### config.mk
export PLATFORM = asap7
export DESIGN_NAME = cacheline_adaptor
export DESIGN_NICKNAME = d
export VERILOG_FILES = /design/src/rtl/cacheline_adaptor_pkg.sv /design/src/rtl/cacheline_adaptor.sv
export SDC_FILE = /design/constraint.sdc
export NUM_CORES = 1
export LEC_CHECK = 0
export ABC_AREA = 1
export BUFFER_PORTS_ARGS = -buffer_cell BUFx2_ASAP7_75t_R
export CORE_ASPECT_RATIO = 0.8
export CORE_MARGIN = 3
export CORE_UTILIZATION = 43
export CORNER = BC
export CTS_CLUSTER_SIZE = 28
export DETAILED_ROUTE_END_ITERATION = 7
export GPL_TIMING_DRIVEN = 0
export HOLD_SLACK_MARGIN = 6.0
export PLACE_DENSITY = 0.64
export SLEW_MARGIN = 20
export SYNTH_ARGS = -nofsm -noshare
export SYNTH_HDL_FRONTEND = slang
export SYNTH_SLANG_ARGS = --single-unit
### constraint.sdc
# times in ps, capacitances in fF
create_clock -name clk -period 220 [get_ports clk]
set_input_delay 66 -clock clk [delete_from_list [all_inputs] [get_ports clk]]
set_output_delay 66 -clock clk [all_outputs]
set_load 0.5 [all_outputs]
### src/rtl/cacheline_adaptor_pkg.sv
// Shared types and constants for the cache line <-> burst memory adaptor.
package cacheline_adaptor_pkg;

    localparam int CACHELINE_WIDTH = 256;
    localparam int BURST_WIDTH     = 64;
    localparam int BURST_BEATS     = CACHELINE_WIDTH / BURST_WIDTH;

    typedef enum logic [1:0] {
        IDLE = 2'd0,
        RD   = 2'd1,
        WR   = 2'd2,
        DONE = 2'd3
    } cla_state_t;

    // Extract beat number idx from a full cache line (beat 0 = least significant).
    function automatic logic [BURST_WIDTH-1:0] line_beat(
        input logic [CACHELINE_WIDTH-1:0] line,
        input logic [1:0]                 idx
    );
        return line[{idx, 6'b00_0000} +: BURST_WIDTH];
    endfunction

endpackage

### src/rtl/cacheline_adaptor.sv
// Converts single 256-bit line reads/writes from the cache arbiter into
// 4-beat 64-bit bursts on the physical memory bus. All outputs are registered.
module cacheline_adaptor
    import cacheline_adaptor_pkg::*;
#(
    parameter int LINE_WIDTH  = 256,
    parameter int BURST_WIDTH = 64
) (
    input  logic                   clk,
    input  logic                   rst,
    input  logic [31:0]            address_i,
    input  logic                   read_i,
    input  logic                   write_i,
    input  logic [LINE_WIDTH-1:0]  line_i,
    output logic [LINE_WIDTH-1:0]  line_o,
    output logic                   resp_o,
    output logic [31:0]            address_o,
    output logic                   read_o,
    output logic                   write_o,
    output logic [BURST_WIDTH-1:0] burst_o,
    input  logic [BURST_WIDTH-1:0] burst_i,
    input  logic                   resp_i
);

    localparam int BEATS = LINE_WIDTH / BURST_WIDTH;
    localparam logic [1:0] LAST_BEAT = 2'(BEATS - 1);

    cla_state_t             state_q, state_d;
    logic [1:0]             cnt_q, cnt_d;
    logic [31:0]            addr_q, addr_d;
    logic [LINE_WIDTH-1:0]  wline_q, wline_d;
    logic [LINE_WIDTH-1:0]  rline_q, rline_d;
    logic                   read_q, read_d;
    logic                   write_q, write_d;
    logic                   resp_q, resp_d;
    logic [BURST_WIDTH-1:0] burst_q, burst_d;

    // Next-state logic: request capture, beat counting and output decode of the next state.
    always_comb begin
        state_d = state_q;
        cnt_d   = cnt_q;
        addr_d  = addr_q;
        wline_d = wline_q;
        rline_d = rline_q;

        case (state_q)
            IDLE: begin
                // Read wins when both requests are raised together.
                if (read_i) begin
                    addr_d  = address_i & 32'hFFFF_FFE0;
                    state_d = RD;
                end else if (write_i) begin
                    addr_d  = address_i & 32'hFFFF_FFE0;
                    wline_d = line_i;
                    state_d = WR;
                end else begin
                    state_d = IDLE;
                end
            end
            RD: begin
                if (resp_i) begin
                    rline_d[{cnt_q, 6'b00_0000} +: BURST_WIDTH] = burst_i;
                    if (cnt_q == LAST_BEAT) begin
                        cnt_d   = 2'd0;
                        state_d = DONE;
                    end else begin
                        cnt_d = cnt_q + 2'd1;
                    end
                end else begin
                    cnt_d = cnt_q;
                end
            end
            WR: begin
                if (resp_i) begin
                    if (cnt_q == LAST_BEAT) begin
                        cnt_d   = 2'd0;
                        state_d = DONE;
                    end else begin
                        cnt_d = cnt_q + 2'd1;
                    end
                end else begin
                    cnt_d = cnt_q;
                end
            end
            DONE: begin
                state_d = IDLE;
            end
            default: begin
                state_d = IDLE;
                cnt_d   = 2'd0;
            end
        endcase

        // Outputs are precomputed from the next state so they leave flops directly.
        read_d  = (state_d == RD);
        write_d = (state_d == WR);
        resp_d  = (state_d == DONE);
        if (state_d == WR) begin
            burst_d = line_beat(wline_d, cnt_d);
        end else begin
            burst_d = {BURST_WIDTH{1'b0}};
        end
    end

    // State, datapath and output registers with synchronous reset.
    always_ff @(posedge clk) begin
        if (rst) begin
            state_q <= IDLE;
            cnt_q   <= 2'd0;
            addr_q  <= 32'd0;
            wline_q <= {LINE_WIDTH{1'b0}};
            rline_q <= {LINE_WIDTH{1'b0}};
            read_q  <= 1'b0;
            write_q <= 1'b0;
            resp_q  <= 1'b0;
            burst_q <= {BURST_WIDTH{1'b0}};
        end else begin
            state_q <= state_d;
            cnt_q   <= cnt_d;
            addr_q  <= addr_d;
            wline_q <= wline_d;
            rline_q <= rline_d;
            read_q  <= read_d;
            write_q <= write_d;
            resp_q  <= resp_d;
            burst_q <= burst_d;
        end
    end

    assign line_o    = rline_q;
    assign resp_o    = resp_q;
    assign address_o = addr_q;
    assign read_o    = read_q;
    assign write_o   = write_q;
    assign burst_o   = burst_q;

endmodule

==> reports/results.txt, run 1 <==
DRT Pass-1 Iters: 5
Combinational share of power: 19.8%
Cells after synthesis: 3645
Starting DRC count in detailed routing: 616
Sequential share of power: 45.5%
DP Area: 521 um^2
Register area: 178 um^2
Post-synth ARST share: 0%
Drt total wl: 15000 um
Hold path startpoint: line_i[24]
CTS tree: built
Critical path endpoint category: register
CTS Root Cell: BUFx8
Failing checks: setup timing
Worst setup margin: -2.27 ps
Hold path depth: 3
Sw Share: 29.8%
Commonest cells post-synth: INVx1 (642), DFFHQNx1 (610), AOI21x1 (575)
GRT Residual Overflow: 0
Worst hold path type: in2reg
Reg2reg setup slack: -2 ps
Fin crit share: 101%
Vias per inst: 7.33
Count of state elements after synthesis: 610
Share of cells above drive strength 1: 31.5%
IO buf count: 700
Multi-input logic area: 229 um^2
Antenna diodes: 0
Max-capacitance violation count: 0
Post-Layout Cell Count: 4695
Worst Skew: 7.32 ps
Worst path max stage delay: 39 ps
Via count: 34415
Die H: 35.3 um
Yosys warnings: 1
Count of cell types in the netlist: 24
Detail Route M3 WL: 6500 um
M4 wire len: 1390 um
End of the worst hold path: wline_q[24]
Clock Latency Late Sink: 74 ps
Leakage: 316 nW
Area share of the largest cell type after synthesis: 38.5%
Layout area overhead: 17.4%
Vias in the first global route: 30621
Clk pwr share: 34.7%
Placed Instances: 4617
Die footprint: 1510 um^2
R2r startpoint: state_q[1]
Switching power: 2.93 mW
WP data required: 280 ps
PwrDens: 18200 nW/um^2
Worst-path cell chain: BUFx6f, INVx4, AND3x1, OAI21x1, BUFx3, BUFx4f, AOI21x1, OAI21x1, AOI21x1
P_int: 6.92 mW
Max frequency: 4.50 GHz
Max VDD drop: 9.91 mV
Top post-synthesis cells by area: DFFHQNx1 (39%), AOI21x1 (15%), NOR2x1 (9.8%), NOR3x1 (8.9%), OA211x2 (7.2%)
Synth Flop Type: DFFHQNx1
Max-Slew Margin vs Limit: 79.6%
Final setup vio count: 22
Maximum clock insertion buffer count: 3
Fill cells: 5853
First-pass GRT wire length: 20500 um
ANT nets after route: 0
Htree depth: 2
# nets final: 4758
DRC: 0
Critical path type: reg2reg
Setup crit start kind: register
Area leader, netlist: DFFHQNx1
Placer Congestion: 0.608
Largest delay share family, worst path: buffers and inverters
Reg2reg end: burst_o[61]
Final-report hold violation count: 0
Sequential fraction of the synthesis area: 38.5%
Site Rows: 107
Crit path max fanout: 10
Reg2reg path depth: 9
Design Area, Final: 542 um^2
CTS Buf Count: 35
Synth Area per Inst: 0.127 um^2
Core area: 1060 um^2
Largest net degree at the start of global routing: 25
Post-layout min period: 222 ps
Critical Path Slowest Stage Cell: DFFHQNx1
IO Count: 712
Bufs and invs on worst path: 4
Die W: 42.6 um
Mapped Area: 462 um^2
Reg clk slew, reported paths: 16 ps
Drt wl/cell: 3.19 um
Worst-Margin Slew: 65.1 ps
RSZ-0062 raised after global routing: true
Most common cell in the synthesized netlist: INVx1
CTS sink count: 610
Status: finished with violations
HPWL after detailed placement: 12200 um
GRT Overall Usage: 11.4%
Starting Density: 43.7%
Fin. max-slew vios: 0
Critical Path AT: 282 ps
WL M2: 5290 um
-- metal layers --
metal | GRT usage, % | up-vias | part of all wire (%)
M7 | 0 | - | 0
M6 | 0.0813 | 8 | 0.074
M5 | 7.57 | 10 | 12
M4 | 3.96 | 721 | 9.3
M3 | 21.1 | 1994 | 43
M2 | 23.6 | 18638 | 35
M1 | - | 13044 | -
-- metrics by stage --
stage | util [%] | setup WS, ps | total power [mW] | hold slack (ps) | TNS, ps
global route | 51.3 | -10.1 | 10.1 | 7.61 | -360
finish | 51.3 | -2.27 | 9.86 | 12.6 | -18.9
floorplan | - | 4.41 | 6.04 | 42.6 | 0
detailed placement | 49.3 | -54.4 | 6.51 | 47.5 | -14011
CTS | 50.9 | -8.22 | 9.84 | 6.37 | -187
global placement | 49.3 | -55.7 | 6.50 | 47.4 | -13977
-- worst min-delay path, stage by stage --
cell	delay, ps
BUFx2	11
OAI21x1	12
NOR2x1	7
-- registers in the layout (all words and copies together), names as in the netlist --
register   flops
read_o         1
write_o        1
wline_q      256
resp_o         1
cnt_q          2
state_q        2
burst_o       64
address_o     27
line_o       256
-- worst max-delay path by stage --
stage	start	end	depth (start not counted)
5_1_grt	state_q[1]	burst_o[45]	9
3_5_place_dp	read_i	burst_o[35]	10
6_report	state_q[1]	burst_o[61]	9
2_1_floorplan	read_i	burst_o[24]	9
3_3_place_gp	read_i	burst_o[35]	10
4_1_cts	cnt_q[0]	line_o[29]	7
-- power groups by stage --
stage	Sequential [mW]	Combinational, mW	Clock [mW]
detailed placement	4.62	1.88	0
CTS	4.49	1.91	3.44
floorplan	4.62	1.42	0
finish	4.48	1.96	3.42
global route	4.49	2.04	3.56
global placement	4.62	1.88	0
-- cell type report --
type | count | share of cell area, %
multi-input combinational | 2071 | 42.3
timing repair buffer | 716 | 9.74
tie | 5 | 0.0404
sequential | 610 | 32.8
clock buffer | 53 | 2.60
inverter | 644 | 5.22
clock inverter | 10 | 0.248
buffer | 318 | 5.58
tap | 268 | 1.44
-- kinds of logic (layout without fill, tap and decap cells) --
family	count (synthesis)	in the layout	synth area share [%]
simple gates	1074	1074	24.4
compound gates	995	995	25.1
buf+inv	963	1741	11.8
flops	610	610	38.5
xor+xnor	2	2	0.0695
other cells	1	5	0.00947
-- layout by cell type, fill, tap and decap left out, types with 3 or more instances in the layout --
cell type  count
INVx2          3
OAI21x1      133
BUFx12         5
AND3x1         3
OR4x1          3
BUFx2        867
DFFHQNx1     610
NOR2x1       518
INVx1        640
BUFx12f       13
BUFx16f       32
NAND2x1      288
AOI21x1      575
INVx3          5
BUFx6f        34
NAND2x2        4
NOR3x1       255
TIELOx1        5
INVx5          3
OA211x2      283
BUFx3         92
BUFx8          5
BUFx4f        36
-- timing repair --
action                                  in CTS  in global routing
cloned                                       0                 11
pin swaps                                    2                  5
hold buffers                                 0                  0
endpoints found under the setup margin     172                227
setup buffers                                1                  4
gates resized for setup                     61                100
Power figures use the tool's default switching activity.
==> run 2, diff against run 1 <==
--- a/config.mk
+++ b/config.mk
@@ -15,7 +15,7 @@
 export DETAILED_ROUTE_END_ITERATION = 7
 export GPL_TIMING_DRIVEN = 0
 export HOLD_SLACK_MARGIN = 6.0
-export PLACE_DENSITY = 0.64
+export PLACE_DENSITY = 0.66
 export SLEW_MARGIN = 20
 export SYNTH_ARGS = -nofsm -noshare
 export SYNTH_HDL_FRONTEND = slang
==> reports/results.txt, run 2 (same netlist as run 1, synthesis figures left out) <==
Status: finished with violations
Failing checks: setup timing
Crit path max fanout: 7
Layout area overhead: 18.1%
Clock Latency Late Sink: 72 ps
Drt wl/cell: 3.14 um
CTS Buf Count: 34
Post-Layout Cell Count: 4707
DRC: 0
Core area: 1060 um^2
Critical path endpoint category: register
Worst setup margin: -5.47 ps
Setup crit start kind: register
Fin crit share: 102%
Starting DRC count in detailed routing: 687
Post-layout min period: 225 ps
Bufs and invs on worst path: 5
Via count: 34535
Worst hold path type: in2reg
Final setup vio count: 33
IO Count: 712
Worst Skew: 6.41 ps
Htree depth: 2
PwrDens: 18000 nW/um^2
Antenna diodes: 0
Max-Slew Margin vs Limit: 77.8%
Die footprint: 1510 um^2
HPWL after detailed placement: 12000 um
DRT Pass-1 Iters: 5
Max VDD drop: 7.94 mV
Placer Congestion: 0.618
Largest net degree at the start of global routing: 26
Leakage: 323 nW
Multi-input logic area: 229 um^2
Design Area, Final: 545 um^2
Critical path type: reg2reg
First-pass GRT wire length: 20300 um
Share of cells above drive strength 1: 31.7%
Fin. max-slew vios: 0
Most common cell after layout, fill and taps aside: BUFx2
Vias in the first global route: 30374
RSZ-0062 raised after global routing: true
Final-report hold violation count: 0
CTS sink count: 610
Worst-Margin Slew: 71.0 ps
Maximum clock insertion buffer count: 3
Most frequent cells in the layout: BUFx2 (870), INVx1 (640), DFFHQNx1 (610)
ANT nets after route: 0
Fill cells: 5840
Die H: 35.3 um
Max frequency: 4.44 GHz
CTS Root Cell: BUFx8
Largest delay share family, worst path: buffers and inverters
WP data required: 281 ps
GRT Residual Overflow: 0
Placed Instances: 4617
Starting Density: 43.7%
DP Area: 521 um^2
Worst-path cell chain: BUFx6f, INVx4, NOR2x2, OAI21x1, NOR2x1, XOR2x2, BUFx12f, BUFx12f, BUFx12f, OAI21x1, AOI21x1
Critical Path Slowest Stage Cell: DFFHQNx1
# nets final: 4774
Hold_ws: 12.7 ps
CTS tree: built
GRT Overall Usage: 11.3%
Drt total wl: 14800 um
Cell mode on critical path: BUFx12f
IO buf count: 700
Reg clk slew, reported paths: 20 ps
Die W: 42.6 um
Critical Path AT: 286 ps
Site Rows: 107
Max-capacitance violation count: 0
Register area: 178 um^2
Vias per inst: 7.34
Worst path max stage delay: 39 ps
run 2: cell types whose count changed in the layout (fill, tap and decap cells not counted), sizes merged:
cell     change
INV          -4
BUF         +18
CKINVDC      -2
run 2: layout make-up:
cell class	instances	share of cell area (%)
buffer	317	5.75
clock buffer	54	2.63
clock inverter	4	0.0669
inverter	644	5.19
multi-input combinational	2071	42.1
sequential	610	32.6
tap	268	1.43
tie	5	0.0401
timing repair buffer	734	10.2
run 2: final timing paths:
kind / start / endpoint / slack, ps / cells after the start
setup reg to reg: state_q[1] / burst_o[20] / -5 / 11
hold / removal: burst_i[24] / line_o[216] / 13 / 2
hold reg to reg: wline_q[246] / wline_q[246] / 48 / 3
setup / recovery: state_q[1] / burst_o[20] / -5 / 11
run 2: per-layer routing:
layer / vias up / wire (um) / global-route usage, %
M7: - / 1 / 0
M6: 16 / 10 / 0.0691
M5: 18 / 1620 / 6.89
M4: 676 / 1420 / 3.77
M3: 2111 / 6540 / 21.3
M2: 18642 / 5210 / 23.5
M1: 13072 / - / -
run 2: stage by stage:
step / utilization [%] / setup WS (ps) / TNS [ps] / power, mW
6_report: 51.6 / -5.47 / -66.1 / 9.84
4_1_cts: 50.8 / -1.95 / -4.02 / 9.78
3_3_place_gp: 49.3 / -55.9 / -13874 / 6.50
3_5_place_dp: 49.3 / -56.4 / -14064 / 6.51
5_1_grt: 51.6 / -11.4 / -424 / 10.1
2_1_floorplan: - / 4.41 / 0 / 6.04
run 2: what timing repair did:
item / in CTS / in global routing
hold buffers: 1 / 0
endpoints found under the hold margin: 1 / 0
setup buffers: 0 / 18
resized for setup: 48 / 159
cloned: 0 / 15
setup endpoints to repair: 167 / 250
pin swaps: 0 / 17
run 2: report_power, final:
group / total [mW] / switching [mW] / internal (mW)
Combinational: 1.98 / 1.26 / 0.720
Clock: 3.38 / 1.54 / 1.83
Sequential: 4.48 / 0.0789 / 4.40
Total: 9.84 / 2.88 / 6.96
==> run 3, diff against run 2 <==
--- a/config.mk
+++ b/config.mk
@@ -9,13 +9,12 @@
 export BUFFER_PORTS_ARGS = -buffer_cell BUFx2_ASAP7_75t_R
 export CORE_ASPECT_RATIO = 0.8
 export CORE_MARGIN = 3
-export CORE_UTILIZATION = 43
+export CORE_UTILIZATION = 40
 export CORNER = BC
 export CTS_CLUSTER_SIZE = 28
 export DETAILED_ROUTE_END_ITERATION = 7
 export GPL_TIMING_DRIVEN = 0
 export HOLD_SLACK_MARGIN = 6.0
-export PLACE_DENSITY = 0.66
 export SLEW_MARGIN = 20
 export SYNTH_ARGS = -nofsm -noshare
 export SYNTH_HDL_FRONTEND = slang
==> reports/results.txt, run 3 (same netlist as run 1, synthesis figures left out) <==
Status: finished with violations
Failing checks: setup timing
Critical path endpoint category: register
Placed Instances: 4627
Max-capacitance violation count: 0
Max VDD drop: 11.5 mV
Critical Path AT: 279 ps
GRT Overall Usage: 10.9%
Starting DRC count in detailed routing: 586
Fin crit share: 100%
WL M2: 5510 um
Post-layout min period: 221 ps
DRT Pass-1 Iters: 6
CTS Buf Count: 35
Worst Skew: 8.55 ps
First-pass GRT wire length: 20800 um
Worst path max stage delay: 38 ps
Reg2reg setup slack: -0.9 ps
CTS tree: built
IO Count: 712
Pre-CTS setup slack: -56.3 ps
Hold path startpoint: burst_i[14]
DRC: 0
Reg clk slew, reported paths: 16 ps
HPWL after detailed placement: 12400 um
Vias in the first global route: 30480
Design Area, Final: 544 um^2
Via count: 34451
Worst-Margin Slew: 68.6 ps
Starting Density: 40.6%
Clock Latency Late Sink: 76 ps
Max-Slew Margin vs Limit: 78.6%
Die footprint: 1600 um^2
Detail Route M3 WL: 6580 um
Util after Layout: 47.9%
Fin. max-slew vios: 0
Setup TNS: -1.60 ps
GRT Residual Overflow: 0
PwrDens: 18300 nW/um^2
Most frequent cells in the layout: BUFx2 (890), INVx1 (637), DFFHQNx1 (610)
Hold_ws: 13.9 ps
Drt wl/cell: 3.22 um
Setup crit start kind: register
# nets final: 4787
Htree depth: 2
CTS Root Cell: BUFx8
Critical path type: reg2reg
IO buf count: 700
Most common cell after layout, fill and taps aside: BUFx2
Site Rows: 111
Vias per inst: 7.28
Core area: 1140 um^2
Critical Path Slowest Stage Cell: DFFHQNx1
RSZ-0062 raised after global routing: true
Maximum clock insertion buffer count: 3
Largest delay share family, worst path: buffers and inverters
Worst setup margin: -0.862 ps
Worst-path cell chain: BUFx6f, INVx2, NOR2x1, OAI21x1, NOR2x1, XOR2x2, BUFx12f, BUFx6f, OAI21x1, AOI21x1
Drt total wl: 15300 um
Final setup vio count: 3
Share of cells above drive strength 1: 32.0%
Max frequency: 4.53 GHz
Die W: 44.0 um
Bufs and invs on worst path: 4
Layout area overhead: 17.8%
Final-report hold violation count: 0
Post-Layout Cell Count: 4733
Placer Congestion: 0.601
WP data required: 279 ps
M4 wire len: 1360 um
Antenna diodes: 0
Worst hold path type: in2reg
R2r startpoint: state_q[1]
Tot Pwr: 9.93 mW
Critical Path Source: state_q[1]
DP Area: 521 um^2
CTS sink count: 610
Crit path max fanout: 12
Die H: 36.4 um
ANT nets after route: 0
Leakage: 317 nW
Largest net degree at the start of global routing: 26
==> run 3: cell count changes in the layout (fill, tap and decap cells not counted), moves of 2 or more <==
| cell | delta |
|---|---|
| INVx1 | -3 |
| BUFx12f | -13 |
| BUFx4f | +2 |
| BUFx2 | +20 |
| BUFx3 | +19 |
| BUFx6f | -13 |
| BUFx12 | -8 |
| INVx2 | +5 |
| BUFx24 | +4 |
==> run 3: power breakdown <==
| part | switching [mW] | internal (mW) |
|---|---|---|
| Sequential | 0.0790 | 4.40 |
| Combinational | 1.26 | 0.701 |
| Clock | 1.62 | 1.88 |
==> run 3: repair_timing <==
item	CTS	global route
pin swaps	0	4
hold buffers	20	1
gates resized for setup	49	90
setup buffers	3	13
gates cloned	1	7
endpoints found under the setup margin	163	225
endpoints found under the hold margin	49	1
==> run 3: routing by layer <==
layer | up-vias | part of all wire (%) | global-route usage [%]
M1 | 13101 | - | -
M2 | 18733 | 36 | 22.7
M3 | 1920 | 43 | 20.0
M4 | 691 | 8.9 | 4.05
M5 | 6 | 12 | 7.32
M6 | 0 | 0.013 | 0.0188
M7 | - | 0 | 0
==> run 3: worst paths after layout <==
path / endpoint / cells after the start
hold reg to reg: wline_q[195] / 3
hold / removal: line_o[78] / 2
setup / recovery: burst_o[44] / 10
setup reg to reg: burst_o[44] / 10
==> run 3: layout make-up <==
| cell class | instances | area, um^2 |
|---|---|---|
| plain buffers | 318 | 29.5 |
| inverters | 644 | 28.3 |
| flip-flops and latches | 610 | 178 |
| well taps | 278 | 8.11 |
| repair buffers | 745 | 55.1 |
| clock inverters | 9 | 1.15 |
| tie cells | 5 | 0.219 |
| multi-input cells | 2071 | 229 |
| clock buffers | 53 | 14.5 |
| fillers | 6139 | 592 |
